**src/rtl/store_buffer.sv**
```systemverilog
// Commit-ordered store buffer: allocate at dispatch, fill at execute, retire via ROB,
// drain committed stores in order to memory, and answer load-forwarding lookups.
module store_buffer #(
  parameter int ADDR_WIDTH = 32,
  parameter int DATA_WIDTH = 32,
  parameter int FIFO_DEPTH = 8,
  localparam int IDW = $clog2(FIFO_DEPTH)
) (
  input  logic                  clk,
  input  logic                  rst,
  input  logic                  alloc_valid,
  output logic                  alloc_ready,
  output logic [IDW-1:0]        alloc_id,
  input  logic                  exec_valid,
  input  logic [IDW-1:0]        exec_id,
  input  logic [ADDR_WIDTH-1:0] exec_addr,
  input  logic [DATA_WIDTH-1:0] exec_data,
  input  logic [2:0]            exec_funct3,
  input  logic                  commit_valid,
  input  logic [IDW-1:0]        commit_id,
  input  logic                  flush,
  output logic                  mem_wr_valid,
  input  logic                  mem_wr_ready,
  output logic [ADDR_WIDTH-1:0] mem_wr_addr,
  output logic [DATA_WIDTH-1:0] mem_wr_data,
  output logic [2:0]            mem_wr_funct3,
  input  logic [ADDR_WIDTH-1:0] fwd_addr,
  output logic                  fwd_hit,
  output logic [DATA_WIDTH-1:0] fwd_data,
  output logic                  fwd_stall,
  output logic                  empty,
  output logic                  err
);
  localparam int PW = IDW + 1;
  localparam logic [2:0] F3_SW = 3'b010;

  logic [PW-1:0] head, cmt, tail, head_n, cmt_n, tail_n, count;
  logic [FIFO_DEPTH-1:0] valid, executed, valid_n, executed_n, wmatch, cand;
  logic [FIFO_DEPTH-1:0][ADDR_WIDTH-1:0] addr;
  logic [FIFO_DEPTH-1:0][DATA_WIDTH-1:0] data;
  logic [FIFO_DEPTH-1:0][2:0] funct3;
  logic [IDW-1:0] head_idx, tail_idx, cmt_idx;
  logic full, alloc_fire, exec_ok, exec_wr, commit_ok, drain, err_set;
  logic unexec, yng_any, yng_cand;
  logic [DATA_WIDTH-1:0] yng_data;

  // Slot i lies in the circular window [lo, hi)
  function automatic logic in_rng(input logic [IDW-1:0] i, input logic [PW-1:0] lo,
                                  input logic [PW-1:0] hi);
    logic [IDW-1:0] off;
    off = i - lo[IDW-1:0];
    return {1'b0, off} < (hi - lo);
  endfunction

  assign head_idx    = head[IDW-1:0];
  assign tail_idx    = tail[IDW-1:0];
  assign cmt_idx     = cmt[IDW-1:0];
  assign count       = tail - head;
  assign full        = (count == PW'(FIFO_DEPTH));
  assign empty       = (count == '0);
  assign alloc_ready = !full && !flush && !rst;
  assign alloc_id    = tail_idx;
  assign alloc_fire  = alloc_valid && alloc_ready;

  assign exec_ok   = valid[exec_id] && in_rng(exec_id, cmt, tail);
  assign commit_ok = (commit_id == cmt_idx) && (cmt != tail) && executed[cmt_idx];
  assign cmt_n     = cmt + PW'(commit_valid && commit_ok);
  // Commit lands before flush, so only execs to entries younger than cmt_n are dropped
  assign exec_wr   = exec_valid && exec_ok && !(flush && in_rng(exec_id, cmt_n, tail));
  assign err_set   = (exec_valid && !exec_ok) || (commit_valid && !commit_ok);

  assign mem_wr_valid  = (head != cmt);
  assign mem_wr_addr   = addr[head_idx];
  assign mem_wr_data   = data[head_idx];
  assign mem_wr_funct3 = funct3[head_idx];
  assign drain         = mem_wr_valid && mem_wr_ready;

  assign head_n = head + PW'(drain);
  assign tail_n = flush ? cmt_n : tail + PW'(alloc_fire);

  always_comb begin
    valid_n    = valid;
    executed_n = executed;
    if (drain) valid_n[head_idx] = 1'b0;
    if (exec_wr) executed_n[exec_id] = 1'b1;
    if (alloc_fire) begin
      valid_n[tail_idx]    = 1'b1;
      executed_n[tail_idx] = 1'b0;
    end
    if (flush)
      for (int i = 0; i < FIFO_DEPTH; i++)
        if (in_rng(IDW'(i), cmt_n, tail)) begin
          valid_n[i]    = 1'b0;
          executed_n[i] = 1'b0;
        end
  end

  always_ff @(posedge clk or posedge rst) begin
    if (rst) begin
      head     <= '0;
      cmt      <= '0;
      tail     <= '0;
      valid    <= '0;
      executed <= '0;
      err      <= 1'b0;
    end else begin
      head     <= head_n;
      cmt      <= cmt_n;
      tail     <= tail_n;
      valid    <= valid_n;
      executed <= executed_n;
      err      <= err || err_set;
    end
  end

  always_ff @(posedge clk or posedge rst) begin
    if (rst) begin
      addr   <= '0;
      data   <= '0;
      funct3 <= '0;
    end else if (exec_wr) begin
      addr[exec_id]   <= exec_addr;
      data[exec_id]   <= exec_data;
      funct3[exec_id] <= exec_funct3;
    end
  end

  // Unexecuted entries have no address yet, so they never count as a word match
  for (genvar i = 0; i < FIFO_DEPTH; i++) begin : g_match
    assign wmatch[i] = valid[i] && executed[i] &&
                       (addr[i][ADDR_WIDTH-1:2] == fwd_addr[ADDR_WIDTH-1:2]);
    assign cand[i]   = wmatch[i] && (funct3[i] == F3_SW) && (addr[i][1:0] == fwd_addr[1:0]);
  end

  assign unexec = |(valid & ~executed);

  // Walk oldest to youngest so the last match seen is the youngest
  always_comb begin
    logic [IDW-1:0] idx;
    yng_any  = 1'b0;
    yng_cand = 1'b0;
    yng_data = '0;
    idx      = '0;
    for (int k = 0; k < FIFO_DEPTH; k++) begin
      idx = head_idx + IDW'(k);
      if ((PW'(k) < count) && wmatch[idx]) begin
        yng_any  = 1'b1;
        yng_cand = cand[idx];
        yng_data = data[idx];
      end
    end
  end

  assign fwd_stall = unexec || (yng_any && !yng_cand);
  assign fwd_hit   = !unexec && yng_any && yng_cand;
  assign fwd_data  = fwd_hit ? yng_data : '0;
endmodule

```
**config.mk**
```make
export PLATFORM = ihp-sg13g2
export DESIGN_NAME = store_buffer
export DESIGN_NICKNAME = d
export VERILOG_FILES = /design/src/rtl/store_buffer.sv
export SDC_FILE = /design/constraint.sdc
export NUM_CORES = 2
export LEC_CHECK = 0
export ABC_AREA = 1
export BUFFER_PORTS_ARGS = -buffer_cell sg13g2_buf_2
export CAP_MARGIN = 20
export CORE_MARGIN = 20
export CORE_UTILIZATION = 55
export CTS_BUF_LIST = sg13g2_buf_8
export DETAILED_ROUTE_END_ITERATION = 6
export PLACE_DENSITY_LB_ADDON = 0.12
export SYNTH_ARGS = -nofsm -noshare
export SYNTH_HDL_FRONTEND = slang
export SYNTH_SLANG_ARGS = --single-unit
```
**constraint.sdc**
```tcl
create_clock -name clk -period 11.94 [get_ports clk]
set_input_delay 1.194 -clock clk [delete_from_list [all_inputs] [get_ports clk]]
set_output_delay 1.194 -clock clk [all_outputs]
set_load 0.005 [all_outputs]
```
Word level (Yosys, flattened, before mapping)
Index checks and enable logic that the tools add are counted.
{ "word_totals": {"output_inout_bits": 108, "input_bits": 112, "wordCells": 310, "regBits": 565} }
{ "classes": {"eq_ne": 28, "n_lt_le_gt_ge": 32, "reduce_logical": 72, "mux": 117, "bitwise_logic": 8, "addsub": 23} }
{ "ops": {"columns": ["operator", "count"], "rows": [
  ["32-bit binary-select mux with 3-bit select", 9],
  ["32-bit 2-to-1 mux", 19],
  ["256-bit bitwise mux", 2],
  ["30-bit equality test", 8],
  ["32-bit demux with 3-bit select", 1],
  ["1-bit logical AND", 59],
  ["1-bit binary-select mux with 3-bit select", 18],
  ["1-bit 2-to-1 mux", 53],
  ["8-bit 2-to-1 mux", 6],
  ["3-bit by 4-bit less-than comparator with 1-bit output, second input constant", 11],
  ["3-bit by 4-bit less-than comparator with 1-bit output", 10],
  ["8-bit AND", 3],
  ["24-bit bitwise mux", 1],
  ["3-bit by 2-bit equality test with 1-bit output, second input constant", 8],
  ["8-bit inverter", 3],
  ["2-bit equality test", 8],
  ["3-bit by 4-bit less-than comparator with 1-bit output, first input constant", 4],
  ["8-bit OR", 2],
  ["3-bit adder, second input constant", 4],
  ["4-bit by 1-bit adder with 4-bit output", 3],
  ["3-bit subtractor, first input constant", 4],
  ["4-bit subtractor", 3],
  ["3-bit binary-select mux with 3-bit select", 1],
  ["1-bit demux with 3-bit select", 3],
  ["18 further kinds", 37]
]} }

Longest topological paths before layout
{ "depth": {"ltp_word": 17, "depth_mapped": 33, "mapped_depth_nobuf": 28} }

Worst setup path before layout
No wires, ideal clock.
{ "synth_timing": {"kind": "input to output", "startpoint": "input port rst", "endpoint": "output port alloc_ready", "arrival_ns": 10.080, "required_ns": 10.746, "slack_ns": 0.666, "stages": 3, "path_buffers": 0, "cell_sequence": "inv_1 -> nand2_1 -> a21oi_1"} }
{ "synth_between": {"elab_chain_len": 2} }
{ "synth_lines": {"columns": ["item", "line_no", "text"], "rows": [
  ["start, declared", "10", "input logic rst,"],
  ["1-bit zero test (no line)", null, null],
  ["1-bit logical AND", "61", "assign alloc_ready = !full && !flush && !rst;"],
  ["end, declared", "12", "output logic alloc_ready,"]
]} }
Every way passes these cells.

Final worst setup path
{ "layout_timing": {"startpoint": "input port fwd_addr[4]", "endpoint": "output port fwd_data[30]"} }
{ "layout_between": {"elab_chain_len": 16, "word_cells_on_any_way": 99, "classes_between": "8 x eq/ne; 57 x mux; 34 x reduce/logical"} }
{ "layout_lines": {"columns": ["item", "line_no", "text"], "rows": [
  ["start, declared", "27", "input logic [ADDR_WIDTH-1:0] fwd_addr,"],
  ["30-bit equality test", "131", "(addr[i][ADDR_WIDTH-1:2] == fwd_addr[ADDR_WIDTH-1:2]);"],
  ["1-bit logical AND", "130", "assign wmatch[i] = valid[i] && executed[i] &&"],
  ["1-bit binary-select mux with 3-bit select or 1-bit logical AND (tied branches)", "146, 132", null],
  ["1-bit 2-to-1 mux (not written as such) or 1-bit logical AND (tied branches)", "146, 132", null],
  ["1-bit logical AND or 1-bit binary-select mux with 3-bit select (tied branches)", "146, 148", null],
  ["1-bit 2-to-1 mux, on equally long branches", "146, 148", null],
  ["1-bit 2-to-1 mux (7 in a row)", "146", "if ((PW'(k) < count) && wmatch[idx]) begin"],
  ["1-bit logical AND or 1-bit 2-to-1 mux (tied branches)", "155, 146", null],
  ["1-bit logical AND", "155", "assign fwd_hit = !unexec && yng_any && yng_cand;"],
  ["32-bit 2-to-1 mux (*)", "156", "assign fwd_data = fwd_hit ? yng_data : '0;"],
  ["end, declared", "29", "output logic [DATA_WIDTH-1:0] fwd_data,"]
]} }
Every way passes the cells marked *; elsewhere a longest branch is shown, timed or not. The select of a mux whose other input is x is not followed.

==> run_summary.xml <==
<?xml version="1.0" encoding="UTF-8"?>
<metrics>
  <group name="logic_synthesis">
    <metric name="synth.yosys.warnings" unit="">1</metric>
    <metric name="postSynthNetCount" unit="">8007</metric>
    <metric name="post_synth_inst_count" unit="">7895</metric>
    <metric name="cell_type_contributing_the_most_total_cell_area_after_synthesis" unit="">sg13g2_dfrbpq_1</metric>
    <metric name="syn-cell-area" unit="µm²">92390</metric>
    <metric name="yosysTopAreaCellShare" unit="">0.2996</metric>
    <metric name="synth_top_cells_by_area" unit="">sg13g2_dfrbpq_1 (30%), sg13g2_nand2_1 (19%), sg13g2_nor2_1 (6.6%), sg13g2_nand4_1 (6.5%), sg13g2_o21ai_1 (6.1%)</metric>
    <metric name="synth_ff_type" unit="">sg13g2_dfrbpq_1</metric>
    <metric name="ys_types" unit="">34</metric>
    <metric name="synth.most_common_cell" unit="">sg13g2_nand2_1</metric>
    <metric name="ys_top_cells_by_count" unit="">sg13g2_nand2_1 (2,480), sg13g2_nor2_1 (834), sg13g2_o21ai_1 (625)</metric>
    <metric name="synthesis.area_per_instance" unit="µm²">11.70</metric>
    <metric name="seq_area_frac_synth" unit="">0.2996</metric>
    <metric name="synth.ff_latch_count" unit="">565</metric>
  </group>
  <group name="critical_path">
    <metric name="timing.critical_path.buf_inv" unit="">11</metric>
    <metric name="critical_path.endpoint_type" unit="">output port</metric>
    <metric name="cp_max_fo" unit="">8</metric>
    <metric name="worstPathArrival" unit="ns">4.69</metric>
    <metric name="critical_path.slowest_cell" unit="">sg13g2_nand3_1</metric>
    <metric name="worst_ep_required_time" unit="ns">10.75</metric>
    <metric name="most_used_cell_cp" unit="">sg13g2_nand2_1</metric>
    <metric name="kind_of_cell_adding_the_most_delay_to_the_critical_path" unit="">buffers and inverters</metric>
    <metric name="cpPeakStageDelay" unit="ns">0.38</metric>
    <metric name="criticalPathCategory" unit="">in2out</metric>
    <metric name="setup.worst_path.start_class" unit="">primary input</metric>
  </group>
  <group name="global_routing">
    <metric name="globalRoute.totalOverflow" unit="">0</metric>
    <metric name="first_global_vias" unit="">53700</metric>
    <metric name="grtUsagemetal3" unit="">0.3468</metric>
    <metric name="initial_antenna_violation_count" unit="">11</metric>
    <metric name="pin_count_of_the_biggest_net_entering_global_routing" unit="">17</metric>
    <metric name="grt_pass1_wl" unit="mm">421.0</metric>
    <metric name="globalRoute.busiestLayer" unit="">Metal2</metric>
    <metric name="globalRoutemetal2Util" unit="">0.3603</metric>
    <metric name="grt_use_metal4" unit="">0.02022</metric>
    <metric name="track_usage" unit="">0.1848</metric>
  </group>
  <group name="timing">
    <metric name="achievable-frequency" unit="MHz">170.0</metric>
    <metric name="rsz_0062_raised_after_global_routing" unit="">no</metric>
    <metric name="slew_viol_final" unit="">0</metric>
    <metric name="drv_fanout" unit="">1</metric>
    <metric name="timing.slew.headroom" unit="">0.5849</metric>
    <metric name="setup_tns" unit="ns">0</metric>
    <metric name="final.min_clock_period" unit="ns">5.881</metric>
    <metric name="worst_pin_slew" unit="ns">1.041</metric>
    <metric name="finClkSkew" unit="ns">0.02618</metric>
    <metric name="timing.final.hold_violations" unit="">0</metric>
    <metric name="finalCritPeriodShare" unit="">0.4925</metric>
    <metric name="finalSetupViolCount" unit="">0</metric>
  </group>
  <group name="die">
    <metric name="design.core.area" unit="µm²">165600</metric>
    <metric name="number_of_tap_cells_inserted" unit="">0</metric>
    <metric name="initial_core_util" unit="">0.5579</metric>
    <metric name="fp-row-count" unit="">107</metric>
    <metric name="boundaryPins" unit="">220</metric>
    <metric name="design.die.area" unit="µm²">202400</metric>
    <metric name="die_width" unit="µm">449.9</metric>
    <metric name="die_y" unit="µm">449.9</metric>
  </group>
  <group name="finish">
    <metric name="fin_area" unit="µm²">93660</metric>
    <metric name="post_route_cells_drive_above_1_share" unit="">0.08397</metric>
    <metric name="insertedDiodeCount" unit="">0</metric>
    <metric name="num-nets-final" unit="">8425</metric>
    <metric name="flow.area_growth_from_synthesis" unit="%">1.373</metric>
    <metric name="final.fill_count" unit="">10070</metric>
  </group>
  <group name="drt">
    <metric name="via_count" unit="">56360</metric>
    <metric name="detailedRoute.firstIterationViolations" unit="">5014</metric>
    <metric name="wl_per_cell" unit="µm">35.77</metric>
    <metric name="drt_pass1_iterations" unit="">7</metric>
    <metric name="ant_nets" unit="">0</metric>
    <metric name="postRouteWirelength" unit="mm">297.8</metric>
    <metric name="drcViolationCount" unit="">0</metric>
    <metric name="via_per_inst" unit="">6.770</metric>
  </group>
  <group name="clock_tree">
    <metric name="cts_made_buffers" unit="">89</metric>
    <metric name="clk_pin_slew_worst_paths" unit="ns">0.03</metric>
    <metric name="htree_num_levels" unit="">4</metric>
    <metric name="ctsHoldBuffers" unit="">0</metric>
    <metric name="tritoncts" unit="">done</metric>
    <metric name="clk_latency" unit="ns">0.41</metric>
    <metric name="ctsResizeCount" unit="">0</metric>
    <metric name="clock_sink_count" unit="">565</metric>
    <metric name="cts_max_path_buffers" unit="">3</metric>
    <metric name="postcts_setup_bufs" unit="">0</metric>
    <metric name="cts_root_buffer" unit="">sg13g2_buf_8</metric>
  </group>
  <group name="power">
    <metric name="power.leakage" unit="nW">4756</metric>
    <metric name="fin_total_pwr" unit="W">0.01080</metric>
    <metric name="ir_drop" unit="µV">7969</metric>
    <metric name="power_density" unit="nW/µm²">115.4</metric>
  </group>
  <group name="placed_design">
    <metric name="placed_cell_area" unit="µm²">91290</metric>
    <metric name="hpwl" unit="mm">249.9</metric>
    <metric name="buffer_ports.inserted" unit="">219</metric>
    <metric name="gpl.final_weighted_congestion" unit="">0.7276</metric>
  </group>
  <group name="status">
    <metric name="failed_checks" unit="">fanout limit</metric>
    <metric name="run_status" unit="">finished, violations left</metric>
  </group>
  <group name="run">
    <metric name="cap_viol_max_count" unit="">0</metric>
  </group>
  <group name="worst_hold_path">
    <metric name="min_path_type" unit="">reg2reg</metric>
  </group>
</metrics>
stage by stage:
step / setup slack, ns / hold slack [ns] / cells / util
after floorplan: 0.6660 / 0.2646 / 7895 / -
after global placement: 6.159 / 0.2760 / 8222 / 0.5513
after detailed placement: 6.147 / 0.2791 / 8222 / 0.5513
after CTS: 6.129 / 0.2888 / 8324 / 0.5656
after global routing: 5.732 / 0.2986 / 8324 / 0.5656
final: 6.059 / 0.2866 / 8324 / 0.5656
power breakdown:
group / internal [W] / switching [W]
sequential: 0.00299 / 0.000293
clock: 0.000616 / 0.000519
combinational: 0.00209 / 0.00429
total: 0.00569 / 0.00511
cell families after synthesis:
family,after synthesis,share of synthesized area
AOI/OAI and AO/OA,1192,0.1247
xor gates and xnor gates,139,0.02184
buffers and inverters,1335,0.1374
DFF,565,0.2996
muxes,55,0.01080
and+or+nand+nor,4609,0.4057
cell usage in the layout, fill, tap and decap left out, types with 17 or more instances in the layout:
cell type,netlist,layout
sg13g2_a22oi_1,79,79
sg13g2_nand2_1,2480,2480
sg13g2_inv_1,514,516
sg13g2_buf_8,138,100
sg13g2_nor3_1,25,25
sg13g2_nand4_1,551,551
sg13g2_inv_4,17,17
sg13g2_nor2_1,834,834
sg13g2_a221oi_1,61,61
sg13g2_mux2_1,55,55
sg13g2_xor2_1,60,60
sg13g2_a21o_1,60,60
sg13g2_buf_2,105,219
sg13g2_inv_2,21,21
sg13g2_xnor2_1,79,79
sg13g2_nand2b_1,115,115
sg13g2_nand2_2,327,327
sg13g2_dfrbpq_1,565,565
sg13g2_o21ai_1,625,625
sg13g2_buf_1,458,891
sg13g2_nor2b_1,60,60
sg13g2_nand3_1,171,171
sg13g2_a21oi_1,364,364
registers in the layout (all words and copies together) (netlist names):
signal / cells
executed: 8
tail: 4
cmt: 4
funct3: 24
valid: 8
err: 1
head: 4
data: 256
addr: 256
layer usage:
metal,routed length [µm],vias up,part of all wire
Metal1,-,26720,-
Metal2,111200,25880,0.37
Metal3,151800,3356,0.51
Metal4,27100,403,0.091
Metal5,7707,-,0.026
worst min-delay path: stages, from the launching register on:
cell and delay (ns):
sg13g2_dfrbpq_1 0.18, sg13g2_nand2_1 0.04, sg13g2_nand2_1 0.04
area by class of cell:
type | count | area (µm²) | share of cell area
clock inverter | 2 | 10.89 | 0.0001162
clock buffer | 100 | 2359 | 0.02518
sequential | 565 | 27680 | 0.2955
multi-input combinational | 5995 | 52020 | 0.5555
timing repair buffer | 1110 | 8453 | 0.09025
inverter | 552 | 3135 | 0.03347
path summary, 6_finish.rpt:
check | startpoint | endpoint | slack [ns] | cells after the start
max | fwd_addr[4] | fwd_data[30] | 6.06 | 30
min | data[132] | data[132] | 0.29 | 2
max reg2reg | cmt[0] | addr[26] | 7.35 | 29
min reg2reg | data[132] | data[132] | 0.29 | 2
max in group asynchronous | rst | addr[188] | 8.84 | 9
min in group asynchronous | rst | data[19] | 1.14 | 2
(Power assumes the default switching activity.)
